<file path="src/rtl/btn_alu_op_select.sv">
// Push-button ALU operation selector: three synchronised and debounced buttons
// pick an entry of a fixed 8-entry op table, either directly or by stepping.
module btn_alu_op_select #(
    parameter int SYNC_STAGES     = 2,
    parameter int DEBOUNCE_CYCLES = 1000000
) (
    input  logic       clk,
    input  logic       rst,
    input  logic       mode,
    input  logic       btnl,
    input  logic       btnc,
    input  logic       btnr,
    output logic [3:0] alu_op,
    output logic [2:0] op_idx,
    output logic       op_changed
);

    localparam int              CNT_W   = $clog2(DEBOUNCE_CYCLES);
    localparam logic [CNT_W-1:0] CNT_MAX = CNT_W'(DEBOUNCE_CYCLES - 1);

    function automatic logic [3:0] op_lut(input logic [2:0] idx);
        case (idx)
            3'd0:    op_lut = 4'b0010;
            3'd1:    op_lut = 4'b0110;
            3'd2:    op_lut = 4'b0000;
            3'd3:    op_lut = 4'b0001;
            3'd4:    op_lut = 4'b1101;
            3'd5:    op_lut = 4'b0111;
            3'd6:    op_lut = 4'b1001;
            default: op_lut = 4'b1010;
        endcase
    endfunction

    // Bit order everywhere is {l, c, r}, which is also the table index order.
    logic [2:0]             pads;
    logic [SYNC_STAGES-1:0] sync_q [3];
    logic [CNT_W-1:0]       cnt_q  [3];
    logic [2:0]             stable_q;
    logic [2:0]             prev_q;
    logic [2:0]             rise;
    logic [2:0]             next_idx;
    logic [3:0]             next_op;

    assign pads = {btnl, btnc, btnr};
    assign rise = stable_q & ~prev_q;

    always_comb begin
        next_idx = op_idx;
        if (!mode) begin
            next_idx = stable_q;
        end else if (rise[1]) begin
            next_idx = 3'd0;
        end else if (rise[2] && rise[0]) begin
            next_idx = op_idx;
        end else if (rise[0]) begin
            next_idx = op_idx + 3'd1;
        end else if (rise[2]) begin
            next_idx = op_idx - 3'd1;
        end
        next_op = op_lut(next_idx);
    end

    always_ff @(posedge clk) begin
        if (rst) begin
            for (int b = 0; b < 3; b++) begin
                sync_q[b] <= '0;
                cnt_q[b]  <= '0;
            end
            stable_q   <= '0;
            prev_q     <= '0;
            op_idx     <= 3'd0;
            alu_op     <= 4'b0010;
            op_changed <= 1'b0;
        end else begin
            prev_q <= stable_q;
            for (int b = 0; b < 3; b++) begin
                sync_q[b] <= {sync_q[b][SYNC_STAGES-2:0], pads[b]};
                // Any return to the stable level restarts qualification.
                if (sync_q[b][SYNC_STAGES-1] == stable_q[b]) begin
                    cnt_q[b] <= '0;
                end else if (cnt_q[b] == CNT_MAX) begin
                    stable_q[b] <= sync_q[b][SYNC_STAGES-1];
                    cnt_q[b]    <= '0;
                end else begin
                    cnt_q[b] <= cnt_q[b] + CNT_W'(1);
                end
            end
            op_idx     <= next_idx;
            alu_op     <= next_op;
            op_changed <= (next_op != alu_op);
        end
    end

endmodule

</file>
<file path="config.mk">
export PLATFORM = asap7
export DESIGN_NAME = btn_alu_op_select
export DESIGN_NICKNAME = d
export VERILOG_FILES = /design/src/rtl/btn_alu_op_select.sv
export SDC_FILE = /design/constraint.sdc
export NUM_CORES = 1
export LEC_CHECK = 0
export ABC_CLOCK_PERIOD_IN_PS = 1350
export BUFFER_PORTS_ARGS = -buffer_cell BUFx2_ASAP7_75t_R
export CORE_MARGIN = 2.5
export CORE_UTILIZATION = 45
export CORNER = WC
export DETAILED_ROUTE_END_ITERATION = 6
export GPL_TIMING_DRIVEN = 0
export SLEW_MARGIN = 0
export SYNTH_ARGS = -nofsm -noshare
export SYNTH_HDL_FRONTEND = slang
export SYNTH_SLANG_ARGS = --single-unit
</file>
<file path="constraint.sdc">
# times in ps, capacitances in fF
create_clock -name clk -period 1350 [get_ports clk]
set_input_delay 270 -clock clk [delete_from_list [all_inputs] [get_ports clk]]
set_output_delay 270 -clock clk [all_outputs]
set_load 2 [all_outputs]
</file>
==> results of run 1 <==
cell usage after synthesis, types with 2 or more instances:
cell / n
OR2x2: 15
OA31x2: 2
OA211x2: 7
NOR2x1: 10
OR2x4: 4
AOI21x1: 2
OA21x2: 5
OR5x1: 5
OR4x2: 2
DFFHQNx1: 80
AND4x1: 7
AND2x2: 24
OR3x1: 29
XOR2x2: 9
NAND2x1: 53
OAI21x1: 8
AND3x1: 53
XNOR2x2: 5
AND3x2: 2
AOI221x1: 2
OR4x1: 7
AO21x1: 4
NOR3x1: 2
INVx1: 28
BUFx2: 10
OR5x2: 2
final cells by class:
class / instances / area (um2)
multi-input cells: 268 / 26.9
clock buffers: 14 / 2.19
plain buffers: 10 / 0.729
repair buffers: 13 / 0.948
flip-flops and latches: 80 / 23.3
well taps: 78 / 2.27
fillers: 570 / 54.9
clock inverters: 2 / 0.146
inverters: 28 / 1.22
layer usage:
metal	wire, um	share of wire, %	global-route usage, %	vias to the layer above
M1	-	-	-	1378
M2	316	42	8.25	1727
M3	347	46	7.11	108
M4	74	9.9	2.89	16
M5	13	1.7	1.02	0
M6	0	0	0	0
M7	0	0	0	-
worst max path at each step:
stage / startpoint / endpoint / slack (ps) / cells past startpoint
2_1_floorplan: cnt_q[1][0]$_SDFF_PN0_ / cnt_q[1][18]$_SDFF_PN0_ / 711 / 8
3_3_place_gp: mode / op_changed$_SDFF_PP0_ / 647 / 8
3_5_place_dp: mode / op_changed$_SDFF_PP0_ / 645 / 8
4_1_cts: cnt_q[1][0]$_SDFF_PN0_ / cnt_q[1][18]$_SDFF_PN0_ / 687 / 8
5_1_grt: cnt_q[1][0]$_SDFF_PN0_ / cnt_q[1][18]$_SDFF_PN0_ / 672 / 8
6_report: cnt_q[1][0]$_SDFF_PN0_ / cnt_q[1][18]$_SDFF_PN0_ / 687 / 8
per-stage QoR:
| step | instance area, um2 | hold WS, ps | total power (uW) | instances | util (%) |
|---|---|---|---|---|---|
| 2_1_floorplan | 52.2 | 71.7 | 59.7 | 386 | - |
| 3_3_place_gp | 55.4 | 72.5 | 60.1 | 477 | 49.2 |
| 3_5_place_dp | 55.4 | 72.8 | 60.1 | 477 | 49.2 |
| 4_1_cts | 57.7 | 71.3 | 104 | 493 | 51.3 |
| 5_1_grt | 57.7 | 73.0 | 105 | 493 | 51.3 |
| 6_report | 57.7 | 68.9 | 103 | 493 | 51.3 |
power by group:
part / internal [uW] / switching [uW] / leakage (uW)
clock network: 25.5 / 19.2 / 0.0438
logic: 0.788 / 1.00 / 0.498
registers: 55.1 / 0.203 / 0.203
state kept, by name, summed over array words and instances, names as in the netlist:
register    count
cnt_q          60
sync_q          6
alu_op          4
op_idx          3
prev_q          3
stable_q        3
op_changed      1
logic make-up (layout without fill, tap and decap cells):
| group | after synthesis | in the layout |
|---|---|---|
| AO/OA/AOI/OAI | 38 | 38 |
| XOR/XNOR | 14 | 14 |
| buffers and inverters | 38 | 67 |
| AND/OR/NAND/NOR | 216 | 216 |
| flip-flops | 80 | 80 |
worst reg2reg max path, delay by kind of cell, from the launching register on:
kind | cells | stage delay, ps
simple gates | 8 | 536
flops | 1 | 107
==> results.md, run 1 <==
- Outcome: completed
- Worst vdd ir: 0.894 mV
- Drt initial violations: 94
- Crit-path max FO: 5
- Slowest stage delay, CP: 107 ps
- Largest net degree at the start of global routing: 14
- Dpl ws: 645 ps
- Slowest cell on the critical path: DFFHQNx1
- Num CTS Buffers: 9
- CP startpoint kind: flop
- Post-CTS Resized: 0
- Setup TNS: 0 ps
- Number of remaining DRC errors: 0
- Syn_nets: 392
- Layout cell share with drive strength beyond 1: 28.9%
- Antenna-violating nets left: 0
- Cell type with the largest total area after synthesis: DFFHQNx1
- Placer congestion estimate: 0.492
- Ys flop type: DFFHQNx1
- Type of destination of the critical path: flop
- Via count: 3,229
- Synth top area share: 44.7%
- Hpwl dp: 543 um
- CTS Buffer Depth: 2
- Yosys warning count: 2
- Row count: 39
- Nets: 416
- Clk sinks: 80
- # setup viols final: 0
- Reg2Reg Launch Point: cnt_q[1][0]$_SDFF_PN0_
- Worst Hold Path EP: sync_q[0][3]$_SDFF_PP0_
- I/O Pins: 14
- Cell family with most CP delay: simple AND/OR/NAND/NOR gates
- Pins Over Slew Limit: 0
- Worst EP required: 1425 ps
- WS Path Type: reg -> reg
- Synth async-reset ratio: 0%
- RSZ-0062 raised after global routing: no
- Post-synthesis xor/xnor area fraction: 4.30%
- Core area: 113 um2
- First-pass GRT wire length: 1.28 mm
- Vias in the first global route: 2,990
- H-tree depth: 3
- Via density: 6.55
- Worst Hold Class: reg -> reg
- Final Cycle Share: 49.1%
- Worst Max-Slew Pin Slew: 123 ps
- FMAX: 1.51 GHz
- CP Cell Sequence: OR5x2, OR5x2, OR4x2, OR4x2, OR3x1, OR2x2, NAND2x1, AND3x2
- Max Cap Violations: 0
- Routed WL: 751 um
- Compound-cell area share of the yosys netlist: 9.45%
- Number of hold violations in the final report: 0
- Grt ovf: 0
- Die width: 15.8 um
- 1st-pass router iterations: 4
- CTS Hold Buffers Added: 0
- Setup ws final: 687 ps
- Most frequent cells in the layout: DFFHQNx1 (80), NAND2x1 (53), AND3x1 (53)
- Synthesis-stage register bit count: 80
- FF-to-FF setup slack: 687 ps
- Initial Util: 46.3%
- Tot GR Track Use: 3.92%
- Min cycle time layout: 663 ps
- Adder-Cell Fraction of Synth Area: 0%
- Netlist cell types: 35
- Mean post-synth cell area: 0.135 um2
- R2R cell count: 8
- Root buf cell: BUFx4
- Die Footprint: 249 um2
- Antenna Cells: 0
- Reg2reg end: cnt_q[1][18]$_SDFF_PN0_
- Synth Cell Area: 52.2 um2
- Hold path cells: 1
- Largest cells by area after synthesis: DFFHQNx1 (45%), AND3x1 (8.9%), NAND2x1 (8.9%), OR3x1 (4.9%), AND2x2 (4.0%)
- Clock-pin slew on the worst setup and hold paths: 39 ps
- Later-pin clock latency in the skew report: 96 ps
- Input/output buffers: 13
- Leak: 0.745 uW
- Routed len/inst: 1.52 um
- Die height: 15.8 um
- Post-CTS Setup Inserts: 0
- Cells after synthesis: 386
- Largest family of logic cells by synthesized area: simple AND/OR/NAND/NOR gates
- HP Start: sync_q[0][2]$_SDFF_PP0_
- Slew margin rel.: 61.7%
- CTS tree: built
- CP arrival: 738 ps
- Simple-gate area share of the yosys netlist: 37.8%
- Buf/Inv on CP: 0
- Sequential area share after synthesis: 44.7%
- Commonest non-fill, non-tap cell in the layout: DFFHQNx1
- Fin Clk Skew: 6.87 ps
- Power Density: 1780 nW/um2
- Layout area overhead: 10.6%
(Power assumes the default switching activity.)
==> run 2: changes to the inputs <==
--- a/config.mk
+++ b/config.mk
@@ -5,7 +5,7 @@
 export SDC_FILE = /design/constraint.sdc
 export NUM_CORES = 1
 export LEC_CHECK = 0
-export ABC_CLOCK_PERIOD_IN_PS = 1350
+export ABC_CLOCK_PERIOD_IN_PS = 650
 export BUFFER_PORTS_ARGS = -buffer_cell BUFx2_ASAP7_75t_R
 export CORE_MARGIN = 2.5
 export CORE_UTILIZATION = 45
==> constraint.sdc (replaced) <==
# times in ps, capacitances in fF
create_clock -name clk -period 650 [get_ports clk]
set_input_delay 130 -clock clk [delete_from_list [all_inputs] [get_ports clk]]
set_output_delay 130 -clock clk [all_outputs]
set_load 2 [all_outputs]
==> run 2 against run 1 <==
Against the previous run: sequential share of layout area decreased by 0.45 points; first-iteration DRC count increased by 8.5%; clock power increased by 110%; maximum frequency increased by 3.3%; combinational power increased by 94%; core utilization increased by 0.58 points; register-to-register slack got worse by 680 ps; design area increased by 1.1%; critical path depth unchanged; routed wire length increased by 1.9%; non-clock buffer count increased by 9.
==> results.md, run 2 (synthesized netlist as in run 1, its figures left out) <==
- CTS Hold Buffers Added: 0 (unchanged)
- CP startpoint kind: flop
- First-pass GRT wire length: 1.30 mm (+1.0%)
- Worst Hold Class: in -> reg
- Type of destination of the critical path: flop
- Util after Layout: 51.9% (+0.58 points)
- Hold WS: 59.3 ps (-9.59 ps)
- Hold path cells: 2 (+1)
- Pins Over Slew Limit: 0 (unchanged)
- Max Cap Violations: 0 (unchanged)
- Nets: 425 (+2.2%)
- Dpl cell area: 55.4 um2 (unchanged)
- FF-to-FF setup slack: 9 ps (-679 ps)
- Grt ovf: 0 (unchanged)
- Slew margin rel.: 61.7% (about the same)
- Routed M3 length: 361 um (+4.0%)
- Row count: 39 (unchanged)
- M2 Routed Length: 317 um (+0.32%)
- Post-CTS Resized: 0 (unchanged)
- Largest net degree at the start of global routing: 14 (unchanged)
- Outcome: completed
- Min cycle time layout: 641 ps (-21.2 ps)
- Drt initial violations: 102 (+8.5%)
- Worst EP required: 729 ps (-696 ps)
- Power Density: 3640 nW/um2 (+100%)
- Routed WL: 765 um (+1.9%)
- Clock-pin slew on the worst setup and hold paths: 38 ps (about the same)
- Leak: 0.758 uW (+1.8%)
- Worst Hold Path EP: sync_q[0][4]$_SDFF_PP0_
- Initial Util: 46.3% (unchanged)
- Num CTS Buffers: 9 (unchanged)
- Routed len/inst: 1.52 um (about the same)
- Number of hold violations in the final report: 0 (unchanged)
- Dpl ws: -9.75 ps (-655 ps)
- Hpwl dp: 543 um (unchanged)
- Number of remaining DRC errors: 0 (unchanged)
- H-tree depth: 3 (unchanged)
- Layout area overhead: 11.9%
- Largest register by flop count: cnt_q
- Clk sinks: 80 (unchanged)
- Largest registers: cnt_q (60), sync_q (6), alu_op (4)
- Final Cycle Share: 98.7% (+50 points)
- Placer congestion estimate: 0.492 (unchanged)
- 1st-pass router iterations: 4 (unchanged)
- Input/output buffers: 13 (unchanged)
- M4 WL: 74 um (unchanged)
- Worst Max-Slew Pin Slew: 122 ps (-0.00676 ps)
- Most frequent cells in the layout: DFFHQNx1 (80), NAND2x1 (53), AND3x1 (53)
- # setup viols final: 0 (unchanged)
- FMAX: 1.56 GHz (+3.3%)
- Vias in the first global route: 3,023 (+1.1%)
- Reg2reg end: cnt_q[2][18]$_SDFF_PN0_
- Antenna-violating nets left: 0 (unchanged)
- WS Path Type: reg -> reg
- Worst vdd ir: 1.85 mV (+110%)
- Fin Clk Skew: 6.55 ps (-0.322 ps)
- I/O Pins: 14 (unchanged)
- CP arrival: 721 ps (-17 ps)
- RSZ-0062 raised after global routing: yes
- Max reg flops: 60 (unchanged)
- Post-Layout Inst Area: 58.4 um2 (+1.1%)
- Via count: 3,252 (+0.71%)
- Setup ws final: 8.55 ps (-679 ps)
- R2R cell count: 8 (unchanged)
- CTS Buffer Depth: 2 (unchanged)
- Die Footprint: 249 um2 (unchanged)
- Layout cell share with drive strength beyond 1: 30.4% (+1.5 points)
- Core area: 113 um2 (unchanged)
- Commonest non-fill, non-tap cell in the layout: DFFHQNx1
- Root buf cell: BUFx4
- Crit-path max FO: 5 (unchanged)
- Die height: 15.8 um (unchanged)
- Die width: 15.8 um (unchanged)
- Via density: 6.48 (-1.1%)
- CTS tree: built
- HP Start: btnl
- Tot GR Track Use: 3.95% (+0.033 points)
- Reg2Reg Launch Point: cnt_q[2][1]$_SDFF_PN0_
- Antenna Cells: 0 (unchanged)
- Later-pin clock latency in the skew report: 95 ps (about the same)
==> run 2: changes by cell type in the layout (fill, tap and decap cells not counted), sizes merged <==
cell	before	now
BUF	37	46
==> run 2: layout make-up <==
| class | count | area, um2 |
|---|---|---|
| Tap cell | 78 | 2.27 |
| Inverter | 28 | 1.22 |
| Clock buffer | 14 | 2.19 |
| Multi-Input combinational cell | 268 | 26.9 |
| Timing Repair Buffer | 22 | 1.60 |
| Fill cell | 577 | 54.2 |
| Clock inverter | 2 | 0.146 |
| Buffer | 10 | 0.729 |
| Sequential cell | 80 | 23.3 |
==> run 2: what timing repair did <==
item,in CTS,in global routing
setup endpoints to repair,1,2
setup buffers,4,5
pin swaps,0,1
==> run 2: how the worst max path moves through the flow <==
stage	start	end	slack (ps)
after CTS	cnt_q[1][4]$_SDFF_PN0_	cnt_q[1][18]$_SDFF_PN0_	0.5
after detailed placement	cnt_q[1][0]$_SDFF_PN0_	cnt_q[1][18]$_SDFF_PN0_	-10
after global routing	cnt_q[2][1]$_SDFF_PN0_	cnt_q[2][18]$_SDFF_PN0_	-9
after floorplan	cnt_q[1][0]$_SDFF_PN0_	cnt_q[1][18]$_SDFF_PN0_	11
after global placement	cnt_q[1][0]$_SDFF_PN0_	cnt_q[1][18]$_SDFF_PN0_	-10
final	cnt_q[2][1]$_SDFF_PN0_	cnt_q[2][18]$_SDFF_PN0_	9
==> run 2: metrics by stage <==
stage                     TNS [ps]  std cells  total power [uW]
after CTS                        0        497               214
after detailed placement     -9.75        477               124
after global placement       -9.55        477               124
after global routing         -8.84        502               218
final                            0        502               212
after floorplan                  0        386               123
==> run 2: power breakdown <==
group	leakage (uW)	switching, uW	total, uW	internal [uW]
sequential	0.203	0.359	115	114
combinational	0.511	2.18	4.45	1.76
clock	0.0438	39.9	92.8	52.9
==> run 2: per-layer routing <==
layer	up-vias	global-route usage (%)	part of all wire (%)
M1	1396	-	-
M6	0	0	0
M3	109	7.24	47
M7	-	0	0
M5	0	1.02	1.6
M2	1733	8.26	41
M4	14	2.89	9.7
==> run 2: worst max-delay path, cell delays in order (launching register included) <==
cell and delay, ps:
DFFHQNx1 104, OR5x1 95, OR5x1 98, OR5x1 97
OR3x1 65, OR2x2 54, OR3x1 55, NAND2x1 19
AND3x1 38
